--- src/rtl/vga_sync_monitor.sv ---
// Receive-side timing checker for the solo_squash VGA stream: measures line and
// frame timing, counts lit pixels per frame and tracks lock against nominal timing.
module vga_sync_monitor #(
  parameter int H_TOTAL     = 800,
  parameter int H_SYNC      = 96,
  parameter int V_TOTAL     = 525,
  parameter int SYNC_ACTIVE = 0,
  parameter int LOCK_FRAMES = 2,
  parameter int HW          = 11,
  parameter int VW          = 10
) (
  input  logic          clk,
  input  logic          reset_n,
  input  logic          hsync,
  input  logic          vsync,
  input  logic          red,
  input  logic          green,
  input  logic          blue,
  output logic          locked,
  output logic [HW-1:0] line_period,
  output logic [HW-1:0] hsync_width,
  output logic [VW-1:0] frame_lines,
  output logic [19:0]   lit_pixels,
  output logic [7:0]    err_count,
  output logic          frame_strobe
);

  localparam logic ACT = (SYNC_ACTIVE != 0);
  localparam int   GW  = $clog2(LOCK_FRAMES + 1);

  localparam logic [1:0] ST_SEARCH = 2'd0;
  localparam logic [1:0] ST_CHECK  = 2'd1;
  localparam logic [1:0] ST_LOCKED = 2'd2;

  logic          hs_r, vs_r, hs_p, vs_p, rgb_r;
  logic          hs_on, hs_lead, hs_trail, vs_lead;
  logic [HW-1:0] h_cnt, w_cnt, period_now;
  logic          h_max, timeout, line_armed, line_bad;
  logic [VW-1:0] v_cnt, v_next;
  logic [19:0]   lit_cnt;
  logic          frame_bad, frame_bad_now, frame_good;
  logic [1:0]    state;
  logic [GW-1:0] good_cnt, good_inc;

  // Sync copies reset to the inactive level so reset itself never looks like an edge.
  always_ff @(posedge clk or negedge reset_n) begin
    if (!reset_n) begin
      hs_r  <= ~ACT;
      vs_r  <= ~ACT;
      hs_p  <= ~ACT;
      vs_p  <= ~ACT;
      rgb_r <= 1'b0;
    end else begin
      hs_r  <= hsync;
      vs_r  <= vsync;
      hs_p  <= hs_r;
      vs_p  <= vs_r;
      rgb_r <= red | green | blue;
    end
  end

  always_comb begin
    hs_on      = (hs_r == ACT);
    hs_lead    = hs_on && (hs_p != ACT);
    hs_trail   = !hs_on && (hs_p == ACT);
    vs_lead    = (vs_r == ACT) && (vs_p != ACT);
    h_max      = &h_cnt;
    timeout    = h_max && !hs_lead;
    period_now = h_max ? h_cnt : h_cnt + 1'b1;
    line_bad   = hs_lead && line_armed &&
                 ((period_now != HW'(H_TOTAL)) || (hsync_width != HW'(H_SYNC)));
    // A line whose leading edge coincides with vsync still belongs to the ending frame.
    v_next        = (hs_lead && !(&v_cnt)) ? v_cnt + 1'b1 : v_cnt;
    frame_bad_now = frame_bad || line_bad;
    frame_good    = (v_next == VW'(V_TOTAL)) && !frame_bad_now;
    good_inc      = good_cnt + 1'b1;
  end

  always_ff @(posedge clk or negedge reset_n) begin
    if (!reset_n) begin
      h_cnt       <= '0;
      w_cnt       <= '0;
      line_period <= '0;
      hsync_width <= '0;
      line_armed  <= 1'b0;
    end else begin
      if (hs_lead) begin
        line_period <= period_now;
        h_cnt       <= '0;
        line_armed  <= 1'b1;
      end else if (!h_max) begin
        h_cnt <= h_cnt + 1'b1;
      end
      if (hs_trail) begin
        hsync_width <= w_cnt;
        w_cnt       <= '0;
      end else if (hs_on && !(&w_cnt)) begin
        w_cnt <= w_cnt + 1'b1;
      end
    end
  end

  always_ff @(posedge clk or negedge reset_n) begin
    if (!reset_n) begin
      v_cnt        <= '0;
      lit_cnt      <= '0;
      frame_bad    <= 1'b0;
      frame_lines  <= '0;
      lit_pixels   <= '0;
      frame_strobe <= 1'b0;
    end else begin
      frame_strobe <= vs_lead;
      if (vs_lead) begin
        frame_lines <= v_next;
        lit_pixels  <= lit_cnt;
        v_cnt       <= '0;
        lit_cnt     <= '0;
        frame_bad   <= 1'b0;
      end else begin
        v_cnt     <= v_next;
        frame_bad <= frame_bad_now;
        if (rgb_r && !(&lit_cnt)) begin
          lit_cnt <= lit_cnt + 1'b1;
        end
      end
    end
  end

  // Loss of hsync drops lock without counting an error; measured results are kept.
  always_ff @(posedge clk or negedge reset_n) begin
    if (!reset_n) begin
      state     <= ST_SEARCH;
      good_cnt  <= '0;
      locked    <= 1'b0;
      err_count <= '0;
    end else if (timeout) begin
      state    <= ST_SEARCH;
      good_cnt <= '0;
      locked   <= 1'b0;
    end else if (vs_lead) begin
      case (state)
        ST_SEARCH: begin
          state    <= ST_CHECK;
          good_cnt <= '0;
        end
        ST_CHECK: begin
          if (!frame_good) begin
            good_cnt <= '0;
          end else if (good_inc >= GW'(LOCK_FRAMES)) begin
            good_cnt <= good_inc;
            state    <= ST_LOCKED;
            locked   <= 1'b1;
          end else begin
            good_cnt <= good_inc;
          end
        end
        ST_LOCKED: begin
          if (!frame_good) begin
            if (!(&err_count)) begin
              err_count <= err_count + 1'b1;
            end
            state    <= ST_CHECK;
            good_cnt <= '0;
            locked   <= 1'b0;
          end
        end
        default: begin
          state    <= ST_SEARCH;
          good_cnt <= '0;
          locked   <= 1'b0;
        end
      endcase
    end
  end

endmodule

--- config.mk ---
export PLATFORM = ihp-sg13g2
export DESIGN_NAME = vga_sync_monitor
export DESIGN_NICKNAME = d
export VERILOG_FILES = /design/src/rtl/vga_sync_monitor.sv
export SDC_FILE = /design/constraint.sdc
export NUM_CORES = 1
export LEC_CHECK = 0
export ABC_AREA = 1
export BUFFER_PORTS_ARGS = -buffer_cell sg13g2_buf_2
export CAP_MARGIN = 40
export CORE_MARGIN = 17
export CORE_UTILIZATION = 45
export CTS_BUF_LIST = sg13g2_buf_8 sg13g2_buf_16
export CTS_CLUSTER_DIAMETER = 100
export DETAILED_ROUTE_END_ITERATION = 16
export PLACE_DENSITY = 0.69
export SYNTH_ARGS = -nofsm -noshare
export SYNTH_HDL_FRONTEND = slang
export SYNTH_SLANG_ARGS = --single-unit
--- constraint.sdc ---
create_clock -name clk -period 2.4 [get_ports clk]
set_input_delay 0.24 -clock clk [delete_from_list [all_inputs] [get_ports clk]]
set_output_delay 0.24 -clock clk [all_outputs]
set_load 0.03 [all_outputs]
==> Word-level counts from Yosys, hierarchy flattened <==
Index checks and enable logic that the tools add are counted.
{ "totals": {"register_bits": 125, "latchBits": 0, "ramBits": 0, "mem_bits_ro": 0, "in_bits": 7, "out_inout_bits": 62, "wordCells": 100, "n_memories": 0} }
{ "classes": {"add_sub_neg": 6, "n_mul": 0, "div": 0, "magnitude_cmp": 1, "eq_ne": 9, "shifts": 0, "muxes": 26, "bitwise_logic": 8, "n_reduce_logical": 30} }
{ "op_table": {"columns": ["op", "n"], "rows": [
  ["2-to-1 mux 11 bit", 4],
  ["2-to-1 mux 20 bit", 2],
  ["adder 11 x 1 -> 11 bit, second input constant", 2],
  ["AND reduction 11 bit", 2],
  ["adder 20 x 1 -> 20 bit, second input constant", 1],
  ["2-to-1 mux 10 bit", 2],
  ["AND reduction 20 bit", 1],
  ["2-to-1 mux 2 bit", 9],
  ["inequality test 11 x 10 -> 1 bit, second input constant", 1],
  ["inequality test 11 x 7 -> 1 bit, second input constant", 1],
  ["adder 10 x 1 -> 10 bit, second input constant", 1],
  ["== test 10 bit, second input constant", 1],
  ["logical AND 1 bit", 10],
  ["AND reduction 10 bit", 1],
  ["AND reduction 5 bit", 2],
  ["inequality test 3 bit, second input constant", 3],
  ["adder 8 x 1 -> 8 bit, second input constant", 1],
  ["AND reduction 8 bit", 1],
  ["2-to-1 mux 1 bit", 6],
  ["inverter 1 bit", 6],
  ["case mux 2 bit (3 select lines)", 1],
  ["nonzero test 2 bit", 3],
  ["logical NOT 1 bit", 5],
  ["case mux 2 bit (2 select lines)", 1],
  ["11 further kinds", 13]
]} }

==> Depth between registers and ports, before layout <==
Gate-level depths: netlist (run 1).
{ "depth": {"word_depth": 12, "ltp_mapped": 18, "ltp_nobuf": 18} }

==> Worst setup path before layout (run 1) <==
No wires, ideal clock.
{ "synth_timing": {"path_kind": "reg2reg", "startpoint": "register h_cnt[0]", "endpoint": "register err_count[6]", "setup_ps": 126, "arrival_time_ps": 1512, "setup_slack_ps": 762, "path_stages_with_launch": 16, "n_path_buf": 1, "period_less_slack_ps": 1638, "cell_sequence": "dfrbpq_1 -> nand2_2 -> nor3_2 -> nand4_1 -> nor3_2 -> nand3_1 -> buf_4 -> inv_4 -> nor2_2 -> nand2_2 -> nand2_2 -> nand3_1 -> nand2_2 -> inv_2 -> nand2_2 -> xnor2_1"} }
{ "synth_between": {"elab_chain_len": 10, "word_cells_on_any_way": 13} }
{ "synth_rtl": {"columns": ["element", "line", "rtl"], "rows": [
  ["from (decl)", "37", "logic [HW-1:0] h_cnt, w_cnt, period_now;"],
  ["from (signal assigned)", "92", "h_cnt <= h_cnt + 1'b1;"],
  ["adder 11 x 1 -> 11 bit / AND reduction 11 bit (equally long branches)", "69, 67", null],
  ["2-to-1 mux 11 bit", null, null],
  ["inequality test 11 x 10 -> 1 bit", "71", "((period_now != HW'(H_TOTAL)) || (hsync_width != HW'(H_SYNC)));"],
  ["logical OR 1 bit", "71", null],
  ["logical AND 1 bit", "70", "line_bad = hs_lead && line_armed &&"],
  ["logical OR 1 bit", "74", "frame_bad_now = frame_bad || line_bad;"],
  ["logical NOT 1 bit", "75", "frame_good = (v_next == VW'(V_TOTAL)) && !frame_bad_now;"],
  ["logical AND 1 bit", "75", null],
  ["inverter 1 bit (no line)", null, null],
  ["AND reduction 5 bit (no line) (*)", null, null],
  ["to (signal assigned)", "160", "err_count <= err_count + 1'b1;"],
  ["to (decl)", "24", "output logic [7:0] err_count,"]
]} }
Mark *: on every way between the ends. The rest lies on a longest branch, timed or not.
A chain may end at the register's enable or synchronous reset.

==> Final worst setup path (run 1) <==
{ "layout_timing": {"startpoint": "register h_cnt[0]", "endpoint": "register state[1]"} }
{ "layout_between": {"elab_chain_len": 10, "word_cells_on_any_way": 16} }
{ "layout_rtl": {"columns": ["element", "line", "rtl"], "rows": [
  ["adder 11 x 1 -> 11 bit / AND reduction 11 bit (equally long branches)", "69, 67", null],
  ["2-to-1 mux 11 bit", null, null],
  ["inequality test 11 x 10 -> 1 bit", "71", null],
  ["logical OR 1 bit", "71", null],
  ["logical AND 1 bit", "70", null],
  ["logical OR 1 bit", "74", null],
  ["logical NOT 1 bit", "75", null],
  ["logical AND 1 bit", "75", null],
  ["inequality test 3 bit (no line)", null, null],
  ["AND reduction 4 bit (no line)", null, null],
  ["to (signal assigned)", "132", "state <= ST_SEARCH;"],
  ["to (signal assigned)", "137", "state <= ST_SEARCH;"],
  ["to (signal assigned)", "143", "state <= ST_CHECK;"],
  ["to (decl)", "42", "logic [1:0] state;"]
]} }
Several ways; a longest one is shown, not always the timed one.

==> flow_metrics.tcl, run 1 <==
set metrics [dict create \
    path_max_fanout 5 \
    tns_ns 0 \
    nNetsFinal 727 \
    clk_pin_slew_ns 0.02 \
    dpl.hpwl_um 12300 \
    clock_path_buffers 3 \
    initial_core_util 0.467 \
    dp_cells 667 \
    cts_made_buffers 49 \
    synth_cell_types 28 \
    synth-xor-area-share 0.0234 \
    syn_area_per_cell_sq_um 17.2 \
    synth_mux_area_frac 0.0110 \
    drtIter0Drc 247 \
    yosysSeqAreaShare 0.618 \
    power_density_nw_per_um2 506 \
    p_leak_nw 653 \
    gr-total-overflow 0 \
    antenna_found_initial 0 \
    cts_resized 0 \
    drv_slew 0 \
    synth_comb_area_leader "simple AND/OR/NAND/NOR gates" \
    chipHeight_um 182 \
    coreArea_sq_um 21200 \
    slew_headroom 0.887 \
    grt_pass1_vias 4426 \
    area_delta_synth_final_pct 23.4 \
    finalCritPeriodShare 0.837 \
    die_w_um 182 \
    crit_arrival_ns 2.24 \
    wl_per_cell_um 23.1 \
    totalWireLength_um 16700 \
    clock_latency_ns 0.36 \
    worst-setup-path-type "reg -> reg" \
    worst_pin_slew_ns 0.282 \
    grt_usage 0.0704 \
    drive_gt1_frac 0.186 \
    required_ns 2.63 \
    ioPinCount 69 \
    vias_per_cell 5.90 \
    clock_skew_ns 0.00435 \
    final_cell_mix "dfrbpq_1 (125), nor2_1 (90), nand2_1 (76)" \
    die_area_sq_um 33300 \
    vias 4256 \
    ant_nets 0 \
    status "finished, violations left" \
    grt_first_pass_wirelength_um 27500 \
    remaining_drc_errors 0 \
    synth_cells 576 \
    finalSetupViolCount 0 \
    tap_cells 0 \
    place.gp.congestion 0.482 \
    cts_hold_buf 2 \
    hp-class "in -> reg" \
    cp-end-kind "flop" \
    htree_levels 5 \
    instances_no_fill 721 \
    final_common_cell "dfrbpq_1" \
    synth_warnings 1 \
    synth_area_sq_um 9910 \
    antenna-diode-count 0 \
    hold_violations 0 \
    total_power_w 0.00619 \
    syn_nets 583 \
    yosys.area_share.simple 0.208 \
    reg2reg_slack_ns 0.39 \
    crit_family "simple AND/OR/NAND/NOR gates" \
    nFillCells 1088 \
    worst-path-buf-inv 0 \
    grt_max_degree 17 \
    clock_tree.root_cell "buf_8" \
    ys_ff_latch 125 \
    portBuffers 68 \
    critical_path.slowest_cell "nand4_1" \
    slowest_delay_ns 0.26 \
    cts_sinks 125 \
    rows 38 \
    drtPass1Iterations 4 \
    synth_compound_area_frac 0.0851 \
    max_freq_mhz 498 \
    worstPathCellList "nand2_2 > nor3_2 > nand4_1 > nor3_2 > nand3_1 > nand2_2 > nor2_1 > nand2_2 > nand2_2 > nand4_1 > nand2_1 > nor3_2 > nand2b_1 > o21ai_1" \
    cts_tree "done" \
    violations "fanout limit" \
    startpoint_type "flop" \
    postCtsSetupRepairBufs 0 \
    drv_cap 0 \
    cpMostUsedCell "nand2_2" \
    rsz0062_at_grt "false" \
    drv_fanout 1 \
    period_needed_ns 2.01 \
    ir_worst_vdd_mv 4.39 \
]
[worst register-to-register path: cells and delay by family (launching register included)]
family,cells,stage delay [ns]
AND/OR/NAND/NOR,13,1.58
flip-flops,1,0.23
AO/OA/AOI/OAI,1,0.06
[registers in the layout (all words and copies together), names as in the netlist, 2 cells and up]
register / cells
err_count: 8
frame_lines: 10
good_cnt: 2
h_cnt: 11
hsync_width: 11
line_period: 11
lit_cnt: 20
lit_pixels: 20
state: 2
v_cnt: 10
w_cnt: 11
[metrics by stage]
stage                     hold slack (ns)  setup slack [ns]  cell area (sq um)  utilization
after global placement              0.199             0.522              10700        0.503
after detailed placement            0.206             0.415              10700        0.503
after CTS                          0.0358             0.395              12200        0.576
after global routing               0.0251             0.178              12200        0.576
final                              0.0546             0.390              12200        0.576
after floorplan                     0.193             0.762               9910            -
[cells in the mapped netlist]
cell / count / share of area
nand3_1: 15 / 0.014
inv_4: 1 / 0.0011
nor4_1: 3 / 0.0033
nor2_1: 90 / 0.066
nor2b_1: 3 / 0.0027
nand4_1: 6 / 0.0066
nor2_2: 4 / 0.0044
xor2_1: 2 / 0.0029
buf_4: 2 / 0.0029
o21ai_1: 41 / 0.038
nand2_1: 76 / 0.056
or3_1: 1 / 0.0013
a21o_1: 5 / 0.0064
mux2_1: 6 / 0.011
nor4_2: 1 / 0.0022
nor3_2: 3 / 0.0049
nand3b_1: 1 / 0.0013
inv_1: 66 / 0.036
buf_1: 18 / 0.013
a22oi_1: 1 / 0.0011
xnor2_1: 14 / 0.021
nand2b_1: 8 / 0.0073
nand2_2: 7 / 0.0077
dfrbpq_1: 125 / 0.62
inv_2: 1 / 0.00073
a21oi_1: 39 / 0.036
a221oi_1: 3 / 0.0044
nor3_1: 34 / 0.031
[final timing paths]
| kind | endpoint | from | depth (start not counted) |
|---|---|---|---|
| max reg2reg | state[1] | h_cnt[0] | 14 |
| min in group asynchronous | frame_lines[0] | reset_n | 1 |
| max | state[1] | h_cnt[0] | 14 |
| min | rgb_r | blue | 2 |
| min reg2reg | vs_p | vs_r | 0 |
| max in group asynchronous | hsync_width[4] | reset_n | 4 |
[layer usage]
metal   GRT usage  wire length (um)  up-vias
Metal1          -                 -     2262
Metal2      0.185              9420     1938
Metal3      0.105              7030       56
Metal4          0               216        0
Metal5          0                 0        -
[layout make-up]
class	count	area [sq um]	share of cell area
clock inverters	3	16.3	0.00134
clock buffers	49	1500	0.123
inverters	68	377	0.0309
flip-flops and latches	125	6120	0.501
multi-input cells	363	3250	0.266
repair buffers	113	962	0.0786
[logic make-up after synthesis]
family,Yosys count
muxes,6
DFF,125
AOI/OAI and AO/OA,89
buffers and inverters,88
xor gates and xnor gates,16
and+or+nand+nor,252
[power by group]
part | switching, W | internal [W] | total, W
clock | 0.000768 | 0.00197 | 0.00274
combinational | 0.000249 | 0.000131 | 0.000380
sequential | 0.0000604 | 0.00301 | 0.00307
total | 0.00108 | 0.00512 | 0.00619
Note: power is estimated with default switching activity, not from simulation.
==> run 2, diff against run 1 <==
- clock period: 2.4 -> 1.88 ns (I/O delays scaled with it)
==> flow_metrics.tcl, run 2 (synthesis gave the netlist of run 1 again) <==
set metrics [dict create \
    status "finished, violations left" \
    violations "fanout limit" \
    totalWireLength_um 17400 \
    cts_sinks 125 \
    clock_path_buffers 3 \
    stdcell_area_sq_um 12600 \
    place_area_sq_um 10700 \
    cts_tree "done" \
    initial_core_util 0.467 \
    biggestRegsByFlops "lit_cnt (20), lit_pixels (20)" \
    clock_latency_ns 0.37 \
    tns_ns 0 \
    chipHeight_um 182 \
    final_common_cell "dfrbpq_1" \
    required_ns 2.12 \
    drv_slew 0 \
    portBuffers 68 \
    hp-class "in -> async" \
    ir_worst_vdd_mv 32.6 \
    tap_cells 0 \
    finalCritPeriodShare 0.956 \
    grt_usage 0.0719 \
    total_power_w 0.00793 \
    worst_pin_slew_ns 0.231 \
    nNetsFinal 761 \
    ioPinCount 69 \
    antenna_found_initial 0 \
    crit_arrival_ns 2.03 \
    wl_per_cell_um 23.0 \
    drtPass1Iterations 5 \
    finalSetupViolCount 0 \
    drv_fanout 1 \
    r2r-start "lit_cnt[2]" \
    cp-end-kind "flop" \
    hold_violations 0 \
    clock_tree.root_cell "buf_8" \
    drive_gt1_frac 0.219 \
    max_freq_mhz 556 \
    p_leak_nw 627 \
    startpoint_type "flop" \
    rows 38 \
    rsz0062_at_grt "true" \
    dpl.hpwl_um 12600 \
    die_w_um 182 \
    slew_headroom 0.908 \
    rr_endpoint "lit_cnt[19]" \
    grt_max_degree 17 \
    vias_per_cell 5.74 \
    rr_worst_depth 13 \
    area_delta_synth_final_pct 27.4 \
    clock_skew_ns 0.00731 \
    cts_made_buffers 49 \
    clk_pin_slew_ns 0.02 \
    grt_pass1_vias 4521 \
    coreArea_sq_um 21200 \
    period_needed_ns 1.80 \
    drtIter0Drc 225 \
    die_area_sq_um 33300 \
    worst-setup-path-type "reg -> reg" \
    final_cell_mix "dfrbpq_1 (123), nor2_1 (79), buf_2 (72)" \
    reg2reg_slack_ns 0.08 \
    antenna-diode-count 0 \
    nFillCells 1096 \
    path_max_fanout 3 \
    remaining_drc_errors 0 \
    htree_levels 5 \
    drv_cap 0 \
    vias 4337 \
    ant_nets 0 \
    power_density_nw_per_um2 628 \
    place.gp.congestion 0.484 \
    gr-total-overflow 0 \
    grt_first_pass_wirelength_um 28000 \
]
run 2: layout make-up:
cell class                 count  area (sq um)  share of cell area
clock inverter                 3          16.3             0.00129
clock buffer                  49          1500               0.119
inverter                      68           379              0.0300
multi-input combinational    363          3350               0.265
timing repair buffer         147          1260              0.0994
sequential                   125          6130               0.485
run 2: through the flow:
| step | utilization | cells | worst slack [ns] | hold slack (ns) |
|---|---|---|---|---|
| 5_1_grt | 0.595 | 755 | -0.0794 | 0.0840 |
| 3_5_place_dp | 0.506 | 676 | -0.0218 | 0.197 |
| 3_3_place_gp | 0.506 | 676 | 0.0620 | 0.200 |
| 2_1_floorplan | - | 576 | 0.242 | 0.193 |
| 4_1_cts | 0.581 | 733 | 0.00517 | 0.0906 |
| 6_report | 0.595 | 755 | 0.0829 | 0.0838 |
run 2: timing repair:
item | in CTS | in global routing
hold buffers | 4 | 0
setup endpoints to repair | 7 | 16
setup buffers | 1 | 22
hold endpoints to repair | 3 | 0
gates resized for setup | 0 | 25
pin swaps | 1 | 16
run 2: metal layers:
| layer | share of wire | GRT usage | vias to the layer above | wire length (um) |
|---|---|---|---|---|
| Metal5 | 0 | 0 | - | 0 |
| Metal4 | 0.022 | 0 | 0 | 379 |
| Metal2 | 0.57 | 0.190 | 1942 | 9890 |
| Metal1 | - | - | 2337 | - |
| Metal3 | 0.41 | 0.108 | 58 | 7130 |
run 2: worst max path at each step:
stage                     startpoint           end  slack (ns)  cells past startpoint
after floorplan             h_cnt[0]  err_count[6]        0.24                     15
after global placement          hs_r      state[0]        0.06                     12
after detailed placement    h_cnt[0]  err_count[6]       -0.02                     14
after CTS                       hs_r      state[0]       0.005                     12
after global routing      lit_cnt[2]   lit_cnt[19]       -0.08                     13
final                     lit_cnt[2]   lit_cnt[19]        0.08                     13
run 2: worst max-delay path, stage by stage (launching register included):
cell and delay, ns:
dfrbpq_1 0.20, nand3_1 0.15, nor3_2 0.15, nand2_2 0.07, nor2_1 0.09, nand3_1 0.16
nor4_2 0.19, nand2_1 0.12, nor2_2 0.06, nand4_1 0.12, buf_1 0.11, nor4_2 0.13
nor2_1 0.06, nor2_1 0.06
run 2: where the power goes:
group          internal (W)  switching (W)
logic              0.000178       0.000332
clock network       0.00252       0.000975
registers           0.00385      0.0000776
total               0.00655        0.00138
